**src/rtl/rx_mgr_pkg.sv**
```systemverilog
// rtl/rx_mgr_pkg.sv - shared defaults, check FSM state type and modular difference helper
package rx_mgr_pkg;

    localparam int NCH_DEF         = 16;
    localparam int CW_DEF          = 16;
    localparam int MAX_BACKLOG_DEF = 8;

    typedef enum logic {
        IDLE,
        LOCKED
    } chk_state_t;

    // Difference a - b kept to the low cw bits, so counters may wrap freely (cw <= 32).
    function automatic logic [31:0] mod_diff(input logic [31:0] a, input logic [31:0] b, input int cw);
        logic [31:0] mask;
        mask = (32'h1 << cw) - 32'h1;
        return (a - b) & mask;
    endfunction

endpackage

```
**src/rtl/rx_chan_counter.sv**
```systemverilog
// rtl/rx_chan_counter.sv - per-channel event counter with pending difference, backlog overflow and negative flag
module rx_chan_counter
    import rx_mgr_pkg::*;
#(
    parameter int CW          = CW_DEF,
    parameter int MAX_BACKLOG = MAX_BACKLOG_DEF
) (
    input  logic          clk,
    input  logic          reset,
    input  logic          din,
    input  logic          en,
    input  logic [CW-1:0] evt_tx_q,
    output logic [CW-1:0] count,
    output logic [CW-1:0] pending,
    output logic          ovf,
    output logic          neg
);

    logic [CW-1:0] count_q, count_d;
    logic          ovf_q, ovf_d;
    logic          hit;

    always_comb begin
        hit     = din & en;
        pending = CW'(mod_diff(32'(count_q), 32'(evt_tx_q), CW));
        count_d = hit ? count_q + CW'(1) : count_q;
        // The event is still counted on overflow; only the flag records the excess backlog.
        ovf_d   = ovf_q | (hit & ~pending[CW-1] & (pending >= CW'(MAX_BACKLOG)));
        neg     = en & pending[CW-1];
    end

    always_ff @(posedge clk) begin
        if (reset) begin
            count_q <= '0;
            ovf_q   <= 1'b0;
        end else begin
            count_q <= count_d;
            ovf_q   <= ovf_d;
        end
    end

    assign count = count_q;
    assign ovf   = ovf_q;

endmodule

```
**src/rtl/rx_event_tracker.sv**
```systemverilog
// rtl/rx_event_tracker.sv - per-channel receive event tracker feeding need_read/need_check to tx_manager
module rx_event_tracker
    import rx_mgr_pkg::*;
#(
    parameter int NCH         = NCH_DEF,
    parameter int CW          = CW_DEF,
    parameter int MAX_BACKLOG = MAX_BACKLOG_DEF
) (
    input  logic              clk,
    input  logic              reset,
    input  logic [NCH-1:0]    din,
    input  logic [NCH-1:0]    ch_en,
    input  logic [CW-1:0]     evt_tx,
    output logic [NCH*CW-1:0] evt_rx,
    output logic              need_read,
    output logic              need_check,
    output logic [CW-1:0]     pend_min,
    output logic [NCH-1:0]    ovf,
    output logic              tx_err
);

    logic [CW-1:0]  evt_tx_q, evt_tx_d;
    logic [CW-1:0]  evt_tx_prev_q, evt_tx_prev_d;
    logic           need_read_q, need_read_d;
    logic [CW-1:0]  pend_min_q, pend_min_d;
    logic           tx_err_q, tx_err_d;
    chk_state_t     state_q;
    logic           need_check_q;

    logic [CW-1:0]  pend [NCH];
    logic [NCH-1:0] neg;
    logic [CW-1:0]  tx_step;
    logic           all_ready;
    logic [CW-1:0]  min_v;

    for (genvar i = 0; i < NCH; i++) begin : g_chan
        rx_chan_counter #(
            .CW          (CW),
            .MAX_BACKLOG (MAX_BACKLOG)
        ) u_chan (
            .clk      (clk),
            .reset    (reset),
            .din      (din[i]),
            .en       (ch_en[i]),
            .evt_tx_q (evt_tx_q),
            .count    (evt_rx[i*CW +: CW]),
            .pending  (pend[i]),
            .ovf      (ovf[i]),
            .neg      (neg[i])
        );
    end

    always_comb begin
        all_ready = 1'b1;
        min_v     = '1;
        for (int i = 0; i < NCH; i++) begin
            if (ch_en[i]) begin
                if ((pend[i] == '0) || pend[i][CW-1]) begin
                    all_ready = 1'b0;
                end
                if (pend[i] < min_v) begin
                    min_v = pend[i];
                end
            end
        end
        need_read_d   = (|ch_en) & all_ready;
        pend_min_d    = (|ch_en) ? min_v : '0;
        evt_tx_d      = evt_tx;
        evt_tx_prev_d = evt_tx_q;
        tx_step       = CW'(mod_diff(32'(evt_tx_q), 32'(evt_tx_prev_q), CW));
        // A read is legal only as a single step taken while a readable event was advertised.
        tx_err_d      = tx_err_q | (|neg) | (tx_step > CW'(1))
                      | ((tx_step == CW'(1)) & ~need_read_q);
    end

    always_ff @(posedge clk) begin
        if (reset) begin
            evt_tx_q      <= '0;
            evt_tx_prev_q <= '0;
            need_read_q   <= 1'b0;
            pend_min_q    <= '0;
            tx_err_q      <= 1'b0;
        end else begin
            evt_tx_q      <= evt_tx_d;
            evt_tx_prev_q <= evt_tx_prev_d;
            need_read_q   <= need_read_d;
            pend_min_q    <= pend_min_d;
            tx_err_q      <= tx_err_d;
        end
    end

    always_ff @(posedge clk) begin
        if (reset) begin
            state_q      <= IDLE;
            need_check_q <= 1'b0;
        end else begin
            need_check_q <= 1'b0;
            case (state_q)
                IDLE: begin
                    if (need_read_d) begin
                        need_check_q <= 1'b1;
                        state_q      <= LOCKED;
                    end
                end
                LOCKED: begin
                    if (!need_read_d) begin
                        state_q <= IDLE;
                    end else if (tx_step == CW'(1)) begin
                        need_check_q <= 1'b1;
                    end
                end
                default: state_q <= IDLE;
            endcase
        end
    end

    assign need_read  = need_read_q;
    assign need_check = need_check_q;
    assign pend_min   = pend_min_q;
    assign tx_err     = tx_err_q;

endmodule

```
**config.mk**
```make
export PLATFORM = ihp-sg13g2
export DESIGN_NAME = rx_event_tracker
export DESIGN_NICKNAME = d
export VERILOG_FILES = /design/src/rtl/rx_mgr_pkg.sv /design/src/rtl/rx_chan_counter.sv /design/src/rtl/rx_event_tracker.sv
export SDC_FILE = /design/constraint.sdc
export NUM_CORES = 2
export LEC_CHECK = 0
export BUFFER_PORTS_ARGS = -buffer_cell sg13g2_buf_2
export CORE_MARGIN = 22
export CORE_UTILIZATION = 24
export DETAILED_ROUTE_END_ITERATION = 10
export PLACE_DENSITY = 0.41
export SKIP_CTS_REPAIR_TIMING = 1
export SYNTH_ARGS = -nofsm -noshare
export SYNTH_HDL_FRONTEND = slang
export SYNTH_SLANG_ARGS = --single-unit
```
**constraint.sdc**
```tcl
create_clock -name clk -period 14.19 [get_ports clk]
set_input_delay 0.7095 -clock clk [delete_from_list [all_inputs] [get_ports clk]]
set_output_delay 0.7095 -clock clk [all_outputs]
set_load 0.01 [all_outputs]
```
==> results.md <==
* Register area share after synthesis at 0.214
* Max transition margin at 0.735
* Outcome: finished, violations left
* Max_cap viols at 0
* Clock buffer depth at 3
* FF+latch area at between 15,000 and 20,000 µm²
* Tap cell count at 0
* CTS tree: built
* Top cell type's share of synthesized area at 0.214
* Clock slew seen by the registers of the worst setup and hold paths at 0.03 ns
* Combinational family with the most area after synthesis: simple AND/OR/NAND/NOR gates
* Post-Synthesis Cells at 5,985
* Placer congestion estimate at 0.517
* Hold WC Path Type: reg -> reg
* Fin area at 83,500 µm²
* Final core occ at 0.272
* Fmax achieved at 68.1 MHz
* DRC at 0
* Unique masters post-synth at 49
* Final Setup Violations at 15
* Setup TNS at -7.13 ns
* Final #Nets at 7,158
* Tcrit/Tclk final at 1.03
* Placed Cells at 6,960
* Vias in the first global route at ~42,000
* Non-Filler Instances at 7,117
* First-pass GRT wire length at 348 mm
* Clk Latency, worst-skew pair at ~0.34 ns
* Crit path top cell by count: a221oi_1
* Initial antenna violation count at 4
* Worst-path fanout max at 8
* Final hold vios at 0
* Final setup margin at -0.485 ns
* Core Region at 306,000 µm²
* Compound-Gate Fraction of Synth Area at 0.156
* DRT Wirelength at roughly 250 mm
* Synth area leaders: dfrbpq_1 21%, xnor2_1 11%, nor2_1 7.9%, xor2_1 5.5%, nand2_1 5.3%
* Critical path class: reg -> reg
* Clk sinks at 323
* Worst slew pin tran at about 0.66 ns
* Post-detailed-route wirelength per cell at 35.1 µm
* Hold WS at 0.285 ns
* RSZ-0062 raised after global routing: true
* Row cnt at 146
* Pins over their fanout limit at 0
* CTS Buf Count at 50
* Clock Tree Root: buf_16
* CTS H-Tree Depth at 3
* Most used flip-flop cell after synthesis: dfrbpq_1
* Simple-Gate Fraction of Synth Area at 0.283
* XOR/XNOR Fraction of Synth Area at 0.163
* Top Ports at about 340
* Failing checks: setup timing
* Mux cell area share after synthesis at 0.0465
* Fillers at 21,828
* Crit end category: flop
* Synthesized area per cell at roughly 12 µm²
* Largest net degree at the start of global routing at 9
* Critical path data required time at 14.39 ns
* Area leader, netlist: dfrbpq_1
* Peak supply drop at 2620 µV
* Synthesized cell area at 74,100 µm²
* Placed wire-length estimate at 213 mm
* Buf+Inv Stages, Crit Path at 31
* Multi-input logic area at 48,200 µm²
* Die area at approximately 360,000 µm²
* Worst endpoint data arrival time at 14.88 ns
* Yosys warns at 1
* Placed cell area at 79,500 µm²
* Post-route ant nets at 0
* Tmin final at about 15 ns
* Number of port buffers at 340
* DR iter-0 viols at about 2,400
* Drt pass-1 iters at 5
* Startpoint types: flop
* Most frequent cells in the layout: 1,029 x buf_1, 802 x nor2_1, 549 x xnor2_1
* Routed via count at 43,229
* Die width at 600 µm
* Starting Density at 0.242
* Final Skew at 0.0191 ns
* Layout area overhead at 12.7%
* Synth Register Bits at 323
* Most common cell after layout, fill and taps aside: buf_1
* Vias per inst at 6.07
* Pleak at 14,100 nW
* Max-slew violations at 0
* Gr usage total at 0.0867
* CP top delay family: compound AO/OA/AOI/OAI gates
* Share of cells above drive strength 1 at 0.0958
* Chip height at 600 µm
* P per Cell Area at about 57 nW/µm²
* Grt ovf at 0
* CP peak stage delay at 0.23 ns
* Crit-path slowest cell: a221oi_1
==> final timing paths <==
check	start	end	slack, ns	cells after the start
worst min register to register	g_chan[15].u_chan.ovf	g_chan[15].u_chan.ovf	0.29	2
worst max-delay path	evt_tx_prev_d[1]	pend_min[4]	-0.49	106
worst max register to register	evt_tx_prev_d[1]	pend_min[4]	-0.49	106
worst min-delay path	g_chan[15].u_chan.ovf	g_chan[15].u_chan.ovf	0.29	2
==> per-stage QoR <==
| step | total power, mW | setup WS, ns |
|---|---|---|
| after floorplan | 3.10 | 0.266 |
| after global placement | 3.72 | -0.350 |
| after detailed placement | 3.72 | -0.486 |
| after CTS | 4.66 | -0.517 |
| after global routing | 5.06 | -1.48 |
| final | 4.77 | -0.485 |
==> routing by layer <==
metal   GRT usage  vias to the layer above  wire length, µm
Metal1          -                    21976                -
Metal3      0.146                     1015           113000
Metal5   0.000680                        -              691
Metal4   0.000901                       16             7870
Metal2      0.205                    20222           128000
==> cell families (layout without fill, tap and decap cells) <==
family	Yosys count	count (layout)
and+or+nand+nor	2448	2448
AOI/OAI and AO/OA	1120	1120
buffers and inverters	1074	1883
xor gates and xnor gates	830	830
DFF	323	323
muxes	189	189
other	1	324
==> sequential cells by signal (all words and copies together), names as in the netlist <==
register             flops
evt_tx_prev_d           16
evt_tx_prev_q           16
g_chan.u_chan.count    256
g_chan.u_chan.ovf       16
need_check               1
need_read                1
pend_min                16
tx_err                   1
==> synth_stat cells, types with 8 or more instances <==
| master | n |
|---|---|
| a21o_1 | 110 |
| a21oi_1 | 367 |
| a21oi_2 | 14 |
| a221oi_1 | 128 |
| a22oi_1 | 94 |
| and2_1 | 71 |
| and3_1 | 39 |
| and4_1 | 22 |
| buf_1 | 449 |
| buf_16 | 12 |
| buf_2 | 90 |
| buf_4 | 152 |
| buf_8 | 76 |
| dfrbpq_1 | 323 |
| inv_1 | 283 |
| mux2_1 | 181 |
| mux2_2 | 8 |
| nand2_1 | 538 |
| nand2b_1 | 111 |
| nand3_1 | 210 |
| nand3b_1 | 28 |
| nand4_1 | 137 |
| nor2_1 | 807 |
| nor2b_1 | 146 |
| nor3_1 | 143 |
| nor4_1 | 69 |
| o21ai_1 | 403 |
| or2_1 | 38 |
| or3_1 | 23 |
| or4_1 | 30 |
| xnor2_1 | 549 |
| xor2_1 | 281 |
==> final cells by class <==
class | count | share of cell area
antenna | 1 | 0.0000652
clock buffer | 57 | 0.0310
clock inverter | 3 | 0.000239
inverter | 291 | 0.0192
multi-input combinational | 4587 | 0.578
sequential | 323 | 0.190
tie | 323 | 0.0281
timing repair buffer | 1532 | 0.154
==> power breakdown <==
part	internal, mW	switching [mW]
registers	1.28	0.0194
clock network	0.584	0.341
logic	1.15	1.39
==> worst min-delay path: cells and delay by family, from the launching register on <==
kind / cells / cell delay, ns
compound gates: 1 / 0.04
flops: 1 / 0.17
simple gates: 1 / 0.03
Note: power is estimated with default switching activity, not from simulation.
